<file path="src/rtl/output_arbiter.sv">
// Output-port arbiter for one router output.
// Picks one requesting input round-robin, holds the crossbar for that input
// until its TAIL flit has crossed, and gates every flit on a downstream credit.
module output_arbiter #(
    parameter int          CREDIT_DEPTH = 4,
    parameter int          CNT_W        = 3,
    parameter logic [2:0]  TAIL_ID      = 3'b100
) (
    input  logic             clk,
    input  logic             rst,
    input  logic [4:0]       req,
    input  logic [4:0]       empty_in,
    input  logic [14:0]      flit_id_in,
    input  logic             credit_in,
    output logic [4:0]       grant,
    output logic [4:0]       rd_en,
    output logic [2:0]       xbar_sel,
    output logic             valid_out,
    output logic [CNT_W-1:0] credit_cnt
);

    localparam logic [CNT_W-1:0] CRED_MAX = CNT_W'(CREDIT_DEPTH);
    localparam logic [2:0]       SEL_NONE = 3'd7;

    typedef enum logic {IDLE = 1'b0, LOCKED = 1'b1} state_t;

    state_t           r_state;
    logic [4:0]       r_grant;
    logic [2:0]       r_xbar_sel;
    logic [2:0]       r_ptr;
    logic [CNT_W-1:0] r_credit;

    logic [2:0]       w_pick;
    logic [4:0]       w_pick_oh;
    logic             w_tail;
    logic             w_xfer;

    // Round-robin search starting one past the last served input, wrapping at 4.
    function automatic logic [2:0] rr_pick(input logic [4:0] rq, input logic [2:0] ptr);
        logic [2:0] idx;
        int         p;
        rr_pick = SEL_NONE;
        // Walk from the farthest candidate to the nearest so the nearest wins.
        for (int k = 5; k >= 1; k--) begin
            p   = (int'(ptr) + k) % 5;
            idx = p[2:0];
            if (rq[idx]) rr_pick = idx;
        end
    endfunction

    assign w_pick    = rr_pick(req, r_ptr);
    assign w_pick_oh = 5'b00001 << w_pick;

    // Decode whether the granted input is presenting its TAIL flit.
    always_comb begin
        w_tail = 1'b0;
        for (int i = 0; i < 5; i++) begin
            if (r_grant[i] && (flit_id_in[3*i +: 3] == TAIL_ID)) w_tail = 1'b1;
        end
    end

    // A flit moves only while locked, the owner FIFO has data and a credit is left.
    assign w_xfer = (r_state == LOCKED) && !rst &&
                    ((empty_in & r_grant) == 5'b00000) && (r_credit != '0);

    assign rd_en      = w_xfer ? r_grant : 5'b00000;
    assign valid_out  = w_xfer;
    assign grant      = r_grant;
    assign xbar_sel   = r_xbar_sel;
    assign credit_cnt = r_credit;

    // Arbitration FSM: grant on request in IDLE, release after the TAIL transfer.
    always_ff @(posedge clk) begin
        if (rst) begin
            r_state    <= IDLE;
            r_grant    <= 5'b00000;
            r_xbar_sel <= SEL_NONE;
            r_ptr      <= 3'd4;
        end else begin
            case (r_state)
                IDLE: begin
                    if (req != 5'b00000) begin
                        r_grant    <= w_pick_oh;
                        r_xbar_sel <= w_pick;
                        r_state    <= LOCKED;
                    end
                end
                LOCKED: begin
                    // The cycle back in IDLE is the bubble before the next grant.
                    if (w_xfer && w_tail) begin
                        r_grant    <= 5'b00000;
                        r_xbar_sel <= SEL_NONE;
                        r_ptr      <= r_xbar_sel;
                        r_state    <= IDLE;
                    end
                end
                default: r_state <= IDLE;
            endcase
        end
    end

    // Credit counter: consume on transfer, refill on credit_in, saturate at depth.
    always_ff @(posedge clk) begin
        if (rst) begin
            r_credit <= CRED_MAX;
        end else if (w_xfer && !credit_in) begin
            r_credit <= r_credit - 1'b1;
        end else if (credit_in && !w_xfer && (r_credit != CRED_MAX)) begin
            r_credit <= r_credit + 1'b1;
        end
    end

endmodule

</file>
<file path="config.mk">
export PLATFORM = ihp-sg13g2
export DESIGN_NAME = output_arbiter
export DESIGN_NICKNAME = d
export VERILOG_FILES = /design/src/rtl/output_arbiter.sv
export SDC_FILE = /design/constraint.sdc
export NUM_CORES = 1
export LEC_CHECK = 0
export BUFFER_PORTS_ARGS = -buffer_cell sg13g2_buf_1
export CORE_MARGIN = 24
export CORE_UTILIZATION = 45
export DETAILED_ROUTE_END_ITERATION = 7
export MAX_ROUTING_LAYER = Metal4
export PLACE_DENSITY_LB_ADDON = 0.08
export SLEW_MARGIN = 25
export SYNTH_ARGS = -nofsm -noshare
export SYNTH_HDL_FRONTEND = slang
export SYNTH_SLANG_ARGS = --single-unit
</file>
<file path="constraint.sdc">
create_clock -name clk -period 2 [get_ports clk]
set_input_delay 0.1 -clock clk [delete_from_list [all_inputs] [get_ports clk]]
set_output_delay 0.1 -clock clk [all_outputs]
set_load 0.05 [all_outputs]
</file>
==> results by group, run 1 <==
Logic synthesis
  • Flops & latches, synth: 15
  • Netlist Area Pre-Place: 0.003057 mm^2
  • Largest family of logic cells by synthesized area: simple AND/OR/NAND/NOR gates
  • Post-synthesis simple-gate area fraction: 0.3609
  • Ys Warns: 1
  • Register area share after synthesis: 0.2404
  • Area contributors post-synth: dfrbpq_1 24%, nand2_1 7.1%, a22oi_1 6.0%, o21ai_1 5.6%, mux2_1 5.3%
  • Post-Syn Area per Cell: 12.28 um^2
  • Compound-Gate Fraction of Synth Area: 0.2087
  • Post-Syn Instances: 249
  • Xor/xnor share of the synthesized area: 0.009498
  • Mux contribution to synthesized area: 0.09735
  • Post-synth top area share: 0.2404
  • Ys flop type: dfrbpq_1
  • Synth area leader: dfrbpq_1
  • Netlist cell types: 33

Clock tree
  • Clock-pin slew on the worst setup and hold paths: 40 ps
  • Clock root cell: buf_4
  • Hold Buf Count CTS: 0
  • PostCTS Resize Cnt: 0
  • Postcts setup bufs: 0
  • CTS Buffer Depth: 2
  • Clk Latency, worst-skew pair: 180 ps
  • CTS tree: built
  • Sink Count: 15
  • H-tree lvl count: 2
  • Number of CTS-inserted buffers: 5

Power and ir drop
  • Worst vdd ir: 0.003471 V
  • Pint: 0.0005845 W
  • Psw: 0.0002002 W
  • Cell area power density: 219.8 mW/mm^2
  • Switching portion of total power: 0.2550
  • Leakage: 190.9 nW
  • Combinational power share: 0.242
  • Sequential Power Share: 0.551
  • Clock share of power: 0.208

Route
  • Routed WL: 7.200 mm
  • Total number of vias: 1,875
  • Post-DRT Antenna Nets: 0
  • Drt pass-1 iters: 4
  • DRT iter0 DRCs: 154
  • DRC viols: 0
  • Metal3 routed WL: 3.183 mm
  • DR WL Metal4: 136 um
  • Vias per cell: 5.859
  • Routed Metal2 length: 3.880 mm
  • Mean routed wirelength per cell: 22.50 um

Place
  • Routability congestion estimate: 0.6458
  • Dpl cells: 314
  • Dpl hpwl: 6.061 mm
  • Post-placement cell area: 0.003493 mm^2
  • Port bufs: 44

Final layout
  • Antenna diodes: 0
  • Syn-to-layout area delta: 16.80%
  • Nets: 349
  • Filler cells: 420
  • Final core occ: 0.5480
  • Register area: 734.8 um^2
  • Multi-input gate area: 0.002068 mm^2
  • Final instance area: 0.003571 mm^2
  • Final Non-Filler Cells: 320
  • Share of cells above drive strength 1: 0.03438

Setup path
  • Slowest-stage cell, CP: a221oi_1
  • CP delay by family, top: compound AO/OA/AOI/OAI gates
  • CP Launch Type: register
  • Critical path fanouts, max: 8
  • Bufs and invs on worst path: 2
  • Worst Path Required: 2060 ps
  • Crit path arrival time: 1860 ps
  • CP max stage delay: 320 ps
  • Crit path cell chain: buf_8 > buf_1 > nor2b_1 > a21oi_1 > a21o_1 > o21ai_1 > nand2_1 > a221oi_1 > or4_1 > a21oi_2
  • Crit path kind: reg -> reg
  • Nature of the critical path endpoint: register

Floorplanning
  • Core area: 0.006516 mm^2
  • Die Area: 0.01701 mm^2
  • Die X: 130.4 um
  • IO Count: 45
  • Tapcell count: 0
  • Row cnt: 21
  • Initial Utilization: 0.4692
  • Die outline height: 130.4 um

STA
  • Tightest Pin Transition: 336.1 ps
  • Final setup violation count: 0
  • Crit share post-route: 0.8973
  • Slew Viols, Final: 0
  • RSZ-0062 raised after global routing: false
  • Final hold vios: 0
  • TNS Setup: 0 ps
  • Pins over their fanout limit: 0
  • Clk_skew: 5.411 ps
  • Worst hold margin: 111.0 ps
  • Fmax: 0.5573 GHz
  • Fin crit period: 1795 ps
  • Slew margin rel.: 0.8659

GRT
  • Largest net degree at the start of global routing: 9
  • Vias in the first global route: 1,920
  • First-pass GRT wire length: 11.76 mm
  • Global Route Usage Sum: 0.08218
  • Grt ovf: 0
  • Antenna violations before repair: 0

Outcome
  • Status: completed

Flow run
  • Maxcap violations: 0

Hold path
  • HP Class: in -> reg
## final cells by class
cell class | count | share of cell area
tie cells | 15 | 0.03049
inverters | 14 | 0.02134
flip-flops and latches | 15 | 0.2058
repair buffers | 67 | 0.1413
clock inverters | 1 | 0.001524
clock buffers | 5 | 0.02033
multi-input cells | 203 | 0.5793
## flip-flops by register name, indices dropped and copies added (netlist names)
register	flops
grant	5
credit_cnt	3
r_ptr	3
xbar_sel	3
r_state	1
## worst paths after layout
kind / from / endpoint / slack [ps] / cells after the start
max: r_ptr[2] / grant[0] / 210 / 10
min: rst / r_ptr[1] / 110 / 2
max reg2reg: r_ptr[2] / grant[0] / 210 / 10
min reg2reg: xbar_sel[1] / r_ptr[1] / 320 / 2
## power by group through the flow
stage          Combinational, W  Clock [W]  Sequential [W]
2_1_floorplan          0.000114          0        0.000460
3_3_place_gp           0.000189          0        0.000436
3_5_place_dp           0.000189          0        0.000436
4_1_cts                0.000190   0.000169        0.000432
5_1_grt                0.000209   0.000180        0.000435
6_report               0.000190   0.000163        0.000432
## synthesized netlist by cell type, drive strengths merged, types with 11 or more instances
cell type,instances
nand2,31
o21ai,19
a21oi,17
a22oi,17
nor2,17
nor2b,17
buf,16
dfrbpq,15
and2,14
inv,14
nand3,12
nand2b,11
## worst register-to-register path: stages, from the launching register on
cell	delay, ps
dfrbpq_1	280
buf_8	130
buf_1	140
nor2b_1	130
a21oi_1	50
a21o_1	140
o21ai_1	150
nand2_1	90
a221oi_1	320
or4_1	190
a21oi_2	60
## stage by stage
stage                     setup slack [ps]  total power (W)
after floorplan                      526.6        0.0005741
after global placement               265.7        0.0006253
after detailed placement             245.6        0.0006255
after CTS                            222.5        0.0007918
after global routing                 78.00        0.0008241
final                                205.5        0.0007849
## cell families after synthesis
kind of cell           after synthesis
AND/OR/NAND/NOR                    126
AO/OA/AOI/OAI                       62
buffers and inverters               30
flip-flops                          15
multiplexers                        13
XOR/XNOR                             2
other                                1
## cell usage in the layout, fill, tap and decap left out
master    count
inv_1        15
buf_8         1
or2_1         7
buf_2         1
nand2_2       1
nor2b_2       1
and3_1        3
a22oi_1      17
nand4_1       5
o21ai_1      19
nand2b_1     11
nor3_1        3
nand2_1      30
or3_1         1
buf_4         5
dfrbpq_1     15
nand3b_1      2
nand3_1      12
nor4_1        2
a221oi_1      4
xnor2_1       2
nor2_1       17
mux4_1        3
a21o_1        5
mux2_1        9
or4_1         1
mux2_2        1
a21oi_1      16
tiehi        15
buf_1        65
and2_1       14
nor2b_1      16
a21oi_2       1
## per-layer routing
metal | global-route usage | part of all wire
Metal2 | 0.1538 | 0.54
Metal3 | 0.09024 | 0.44
Metal4 | 0 | 0.019
Metal5 | - | 0
Note: power is estimated with default switching activity, not from simulation.
==> inputs of run 2 (changes only) <==
CELL_PAD_IN_SITES_DETAIL_PLACEMENT = 0   (was unset)
CELL_PAD_IN_SITES_GLOBAL_PLACEMENT = 2   (was unset)
CORE_UTILIZATION = 33   (was 45)
RECOVER_POWER = 50   (was unset)
==> run 2 against run 1 <==
- register-to-register slack is essentially flat
- combinational power is essentially flat
- sequential cell count is the same
- sequential share of layout area grew 0.13 points
- sequential power is essentially flat
- wire length grew 9.6%
- largest cell class unchanged
- largest power group unchanged
==> results by group, run 2 (synthesis results as in run 1) <==
Outcome
  • Status: completed

Hold path
  • HP Class: in -> reg
  • Hold Path End: credit_cnt[0]
  • Hold_sp: rst
  • Worst hold stages: 2 (unchanged)

Place
  • Routability congestion estimate: 0.6699 (+3.7%)
  • Dpl hpwl: 6.613 mm (+9.1%)
  • Pre-CTS setup slack: 228.0 ps (-17.66 ps)
  • Port bufs: 44 (unchanged)

Clock tree
  • Clk Latency, worst-skew pair: 180 ps (about the same)
  • Clock-pin slew on the worst setup and hold paths: 40 ps (about the same)
  • Sink Count: 15 (unchanged)
  • Number of CTS-inserted buffers: 5 (unchanged)
  • CTS Buffer Depth: 2 (unchanged)
  • H-tree lvl count: 2 (unchanged)
  • Clock root cell: buf_4
  • Postcts setup bufs: 0 (unchanged)
  • CTS tree: built
  • PostCTS Resize Cnt: 0 (unchanged)
  • Hold Buf Count CTS: 0 (unchanged)

GRT
  • Vias in the first global route: 1,929 (+0.47%)
  • Largest net degree at the start of global routing: 9 (unchanged)
  • Antenna violations before repair: 0 (unchanged)
  • First-pass GRT wire length: 12.22 mm (+3.9%)
  • Global Route Usage Sum: 0.06981 (-0.01237)
  • Grt ovf: 0 (unchanged)

Setup path
  • CP delay by family, top: simple AND/OR/NAND/NOR gates
  • Critical path fanouts, max: 7 (-1)
  • Crit Reg-Reg Endpoint: grant[0]
  • Worst Path Required: 2060 ps (about the same)
  • CP Launch Type: register
  • Slowest-stage cell, CP: dfrbpq_1
  • Nature of the critical path endpoint: register
  • Crit path cell chain: buf_1 > mux2_1 > a22oi_1 > nand3_1 > mux2_1 > nand2_1 > a221oi_1 > or4_1 > a21oi_2
  • CP max stage delay: 240 ps (-80 ps)
  • Crit path arrival time: 1860 ps (about the same)
  • Crit path top cell by count: mux2_1
  • Reg2reg start: r_ptr[2]
  • Crit path kind: reg -> reg
  • Worst r2r path cells: 9 (-1)
  • Reg-to-reg slack, setup: 200 ps (about the same)
  • Bufs and invs on worst path: 1 (-1)

Power and ir drop
  • Cell area power density: 223.3 mW/mm^2 (+1.6%)
  • Pint: 0.0005842 W (about the same)
  • Clock share of power: 0.210 (+0.002)
  • Combinational power share: 0.244 (+0.002)
  • Switching portion of total power: 0.2625 (+0.007449)
  • Psw: 0.0002080 W (+3.9%)
  • Sequential Power Share: 0.546 (-0.005)
  • Worst vdd ir: 0.001515 V (-56%)
  • Leakage: 325.6 nW (+71%)

STA
  • PnR worst setup slack: 202.4 ps (-3.130 ps)
  • Fin crit period: 1798 ps (+3.130 ps)
  • RSZ-0062 raised after global routing: false
  • Final setup violation count: 0 (unchanged)
  • Clk_skew: 1.763 ps (-3.648 ps)
  • Final hold vios: 0 (unchanged)
  • Pins over their fanout limit: 0 (unchanged)
  • Crit share post-route: 0.8988 (+0.001565)
  • TNS Setup: 0 ps (unchanged)
  • Fmax: 0.5563 GHz (-0.17%)
  • Slew margin rel.: 0.8623 (-0.003648)
  • Slew Viols, Final: 0 (unchanged)
  • Tightest Pin Transition: 345.3 ps (+9.148 ps)

Final layout
  • Share of cells above drive strength 1: 0.03448 (+0.0001078)
  • Syn-to-layout area delta: 16.08%
  • Largest register FFs: 5 (unchanged)
  • Filler cells: 604 (+44%)
  • Most common cell after layout, fill and taps aside: buf_1
  • Register area: 734.8 um^2 (unchanged)
  • Antenna diodes: 0 (unchanged)
  • Nets: 348 (-0.29%)
  • Most frequent cells in the layout: 64 x buf_1, 30 x nand2_1, 19 x o21ai_1
  • Multi-input gate area: 0.002068 mm^2 (unchanged)

Route
  • Drt pass-1 iters: 4 (unchanged)
  • DRC viols: 0 (unchanged)
  • Routed WL: 7.892 mm (+9.6%)
  • Vias per cell: 5.925 (+1.1%)
  • DRT iter0 DRCs: 123 (-20%)
  • Post-DRT Antenna Nets: 0 (unchanged)
  • Total number of vias: 1,890 (+0.80%)
  • Mean routed wirelength per cell: 24.74 um (+10%)

Floorplanning
  • Core area: 0.008709 mm^2 (+34%)
  • Tapcell count: 0 (unchanged)
  • Row cnt: 24 (+14%)
  • Die Area: 0.02081 mm^2 (+22%)
  • Initial Utilization: 0.3510 (-0.1182)
  • IO Count: 45 (unchanged)
  • Die X: 144.3 um (+11%)
  • Die outline height: 144.3 um (+11%)

Flow run
  • Maxcap violations: 0 (unchanged)
run 2: cell types whose count changed in the layout (fill, tap and decap cells not counted):
cell   before  now
buf_2       1    2
buf_8       1    0
buf_1      65   64
run 2: layout make-up:
class	count	share of cell area
Multi-Input combinational cell	203	0.5828
Sequential cell	15	0.2071
Timing Repair Buffer	66	0.1360
Clock inverter	1	0.001534
Tie cell	15	0.03067
Inverter	14	0.02147
Clock buffer	5	0.02045
run 2: per-stage QoR:
| step | power (W) | std cells | area (um^2) | util | hold slack, ps |
|---|---|---|---|---|---|
| 2_1_floorplan | 0.0005741 | 263 | 3159 | - | 267.4 |
| 3_3_place_gp | 0.0006333 | 313 | 3471 | 0.3985 | 255.0 |
| 3_5_place_dp | 0.0006295 | 313 | 3471 | 0.3985 | 271.8 |
| 4_1_cts | 0.0007970 | 319 | 3549 | 0.4075 | 78.56 |
| 5_1_grt | 0.0008307 | 319 | 3549 | 0.4075 | 101.2 |
| 6_report | 0.0007925 | 319 | 3549 | 0.4075 | 76.36 |
run 2: per-layer routing:
metal,share of wire,track usage,vias up,wire (um)
Metal5,0,-,-,0
Metal4,0.013,0,0,101
Metal3,0.48,0.08663,18,3805
Metal2,0.50,0.1178,866,3985
Metal1,-,-,1006,-
run 2: how the worst max path moves through the flow:
stage                        from            end  slack, ps  cells after the start
finish                   r_ptr[2]       grant[0]        200                      9
global route             r_ptr[2]       grant[0]         20                     11
CTS                      r_ptr[2]       grant[0]        210                      9
detailed placement       r_ptr[2]       grant[0]        230                      9
global placement         r_ptr[2]       grant[0]        170                     11
floorplan           credit_cnt[0]  credit_cnt[2]        530                      8
run 2: worst register-to-register path, delay by kind of cell, from the launching register on:
kind	cells	stage delay, ps
mux	2	400
compound gates	3	400
flops	1	240
buf+inv	1	190
simple gates	3	450
run 2: power by group through the flow:
stage / logic, W / clock network (W) / registers (W)
floorplan: 0.000114 / 0 / 0.000460
global placement: 0.000196 / 0 / 0.000437
detailed placement: 0.000192 / 0 / 0.000437
CTS: 0.000193 / 0.000170 / 0.000434
global route: 0.000211 / 0.000184 / 0.000435
finish: 0.000193 / 0.000166 / 0.000433
==> inputs of run 3 (changes only) <==
CORE_UTILIZATION = 34   (was 33)
CTS_BUF_LIST = sg13g2_buf_4   (was unset)
HOLD_SLACK_MARGIN = 0.02   (was unset)
==> run 3 against run 2 <==
- non-clock buffer count rose by 5
- first-iteration DRC count fell by 20%
- highest routed layer unchanged
- wire length rose by 2.9%
==> results by group, run 3 (synthesis results as in run 1) <==
Outcome
  • Status: completed

Place
  • Dpl hpwl: 6.715 mm (+1.5%)
  • Port bufs: 44 (unchanged)
  • Pre-CTS setup slack: 174.4 ps (-53.53 ps)
  • Routability congestion estimate: 0.6540 (-2.4%)

Clock tree
  • H-tree lvl count: 2 (unchanged)
  • PostCTS Resize Cnt: 0 (unchanged)
  • Clk Latency, worst-skew pair: 180 ps (about the same)
  • CTS tree: built
  • Number of CTS-inserted buffers: 5 (unchanged)
  • Clock root cell: buf_4
  • Hold Buf Count CTS: 0 (unchanged)
  • CTS Buffer Depth: 2 (unchanged)
  • Clock-pin slew on the worst setup and hold paths: 40 ps (about the same)
  • Postcts setup bufs: 0 (unchanged)
  • Sink Count: 15 (unchanged)

GRT
  • Vias in the first global route: 2,010 (+4.2%)
  • Largest net degree at the start of global routing: 9 (unchanged)
  • Grt ovf: 0 (unchanged)
  • Antenna violations before repair: 0 (unchanged)
  • Global Route Usage Sum: 0.07717 (+0.007361)
  • First-pass GRT wire length: 12.72 mm (+4.1%)

STA
  • Tightest Pin Transition: 297.9 ps (-47.36 ps)
  • Fmax: 0.5507 GHz (-1.0%)
  • Final setup violation count: 0 (unchanged)
  • TNS Setup: 0 ps (unchanged)
  • Pins over their fanout limit: 0 (unchanged)
  • Worst hold margin: 72.59 ps (-3.762 ps)
  • Clk_skew: 4.673 ps (+2.910 ps)
  • Crit share post-route: 0.9079 (+0.009042)
  • PnR worst setup slack: 184.3 ps (-18.08 ps)
  • Final hold vios: 0 (unchanged)
  • Fin crit period: 1816 ps (+18.08 ps)
  • Slew margin rel.: 0.8812 (+0.01889)
  • Slew Viols, Final: 0 (unchanged)

Final layout
  • Filler cells: 609 (+0.83%)
  • Most common cell after layout, fill and taps aside: buf_1
  • Largest register FFs: 5 (unchanged)
  • Nets: 353 (+1.4%)
  • Syn-to-layout area delta: 17.33%
  • Antenna diodes: 0 (unchanged)
  • Most frequent cells in the layout: 68 x buf_1, 30 x nand2_1, 19 x o21ai_1
  • Share of cells above drive strength 1: 0.03704 (+0.002554)

Floorplanning
  • Tapcell count: 0 (unchanged)
  • Initial Utilization: 0.3564 (+0.005346)
  • Die Area: 0.02040 mm^2 (-2.0%)
  • Die outline height: 142.8 um (-0.99%)
  • IO Count: 45 (unchanged)
  • Die X: 142.8 um (-0.99%)
  • Core area: 0.008578 mm^2 (-1.5%)
  • Row cnt: 24 (unchanged)

Setup path
  • Crit path top cell by count: buf_1
  • CP delay by family, top: simple AND/OR/NAND/NOR gates
  • Nature of the critical path endpoint: register
  • Critical path fanouts, max: 7 (unchanged)
  • Crit path cell chain: buf_1 > buf_1 > buf_1 > nand2_1 > nand4_1 > and3_1 > a221oi_1 > buf_2 > nand2b_1 > or4_1 > a21oi_2
  • CP Launch Type: register
  • CP max stage delay: 260 ps (+20 ps)
  • Crit path arrival time: 1870 ps (about the same)
  • Worst Path Required: 2060 ps (about the same)
  • Bufs and invs on worst path: 4 (+3)
  • Slowest-stage cell, CP: dfrbpq_1
  • Crit path kind: reg -> reg

Route
  • Total number of vias: 1,929 (+2.1%)
  • DRT iter0 DRCs: 99 (-20%)
  • Drt pass-1 iters: 4 (unchanged)
  • DRC viols: 0 (unchanged)
  • Post-DRT Antenna Nets: 0 (unchanged)
  • Vias per cell: 5.954 (+0.49%)
  • Mean routed wirelength per cell: 25.06 um (+1.3%)
  • Routed WL: 8.118 mm (+2.9%)

Power and ir drop
  • Clock share of power: 0.210 (about the same)
  • Combinational power share: 0.246 (+0.002)
  • Switching portion of total power: 0.2623 (about the same)
  • Leakage: 312.8 nW (-3.9%)
  • Psw: 0.0002084 W (+0.20%)
  • Pint: 0.0005859 W (+0.29%)
  • Cell area power density: 221.5 mW/mm^2 (-0.80%)
  • Worst vdd ir: 0.003230 V (+110%)
  • Sequential Power Share: 0.544 (-0.002)

Flow run
  • Maxcap violations: 0 (unchanged)

Hold path
  • HP Class: in -> reg
## run 3: cell types whose count changed in the layout (fill, tap and decap cells not counted)
cell   delta
buf_1     +4
buf_2     +1
## run 3: worst paths after layout
| check | endpoint | slack, ps | from | depth (start not counted) |
|---|---|---|---|---|
| min | credit_cnt[0] | 70 | rst | 2 |
| max | grant[0] | 180 | r_ptr[2] | 11 |
| max reg2reg | grant[0] | 180 | r_ptr[2] | 11 |
| min reg2reg | r_ptr[1] | 310 | xbar_sel[1] | 2 |
## run 3: power groups by stage
stage          registers (W)  logic [W]  clock network, W
4_1_cts             0.000433   0.000194          0.000174
3_3_place_gp        0.000437   0.000196                 0
2_1_floorplan       0.000460   0.000114                 0
5_1_grt             0.000434   0.000216          0.000187
6_report            0.000432   0.000195          0.000167
3_5_place_dp        0.000436   0.000193                 0
## run 3: layer usage
layer | wire (um) | GRT usage | vias to the layer above
Metal5 | 0 | - | -
Metal4 | 192 | 0 | 0
Metal3 | 3980 | 0.09478 | 32
Metal2 | 3945 | 0.1314 | 882
Metal1 | - | - | 1015
## run 3: metrics by stage
| step | std cells | total power, W | area [um^2] | utilization |
|---|---|---|---|---|
| 6_report | 324 | 0.0007946 | 3587 | 0.4181 |
| 4_1_cts | 322 | 0.0008010 | 3569 | 0.4160 |
| 2_1_floorplan | 263 | 0.0005741 | 3159 | - |
| 3_5_place_dp | 316 | 0.0006298 | 3491 | 0.4069 |
| 5_1_grt | 324 | 0.0008376 | 3587 | 0.4181 |
| 3_3_place_gp | 316 | 0.0006328 | 3491 | 0.4069 |
## run 3: layout make-up
class,instances,area [um^2],share of cell area
clock inverter,1,5.443,0.001517
inverter,14,76.20,0.02124
tie,15,108.9,0.03035
timing repair buffer,71,520.7,0.1452
multi-input combinational,203,2068,0.5766
clock buffer,5,72.58,0.02023
sequential,15,734.8,0.2049
## run 3: worst register-to-register path, stage by stage, from the launching register on
cell and delay [ps]:
dfrbpq_1 260, buf_1 190, buf_1 170, buf_1 120, nand2_1 100, nand4_1 90
and3_1 130, a221oi_1 70, buf_2 100, nand2b_1 140, or4_1 250, a21oi_2 70
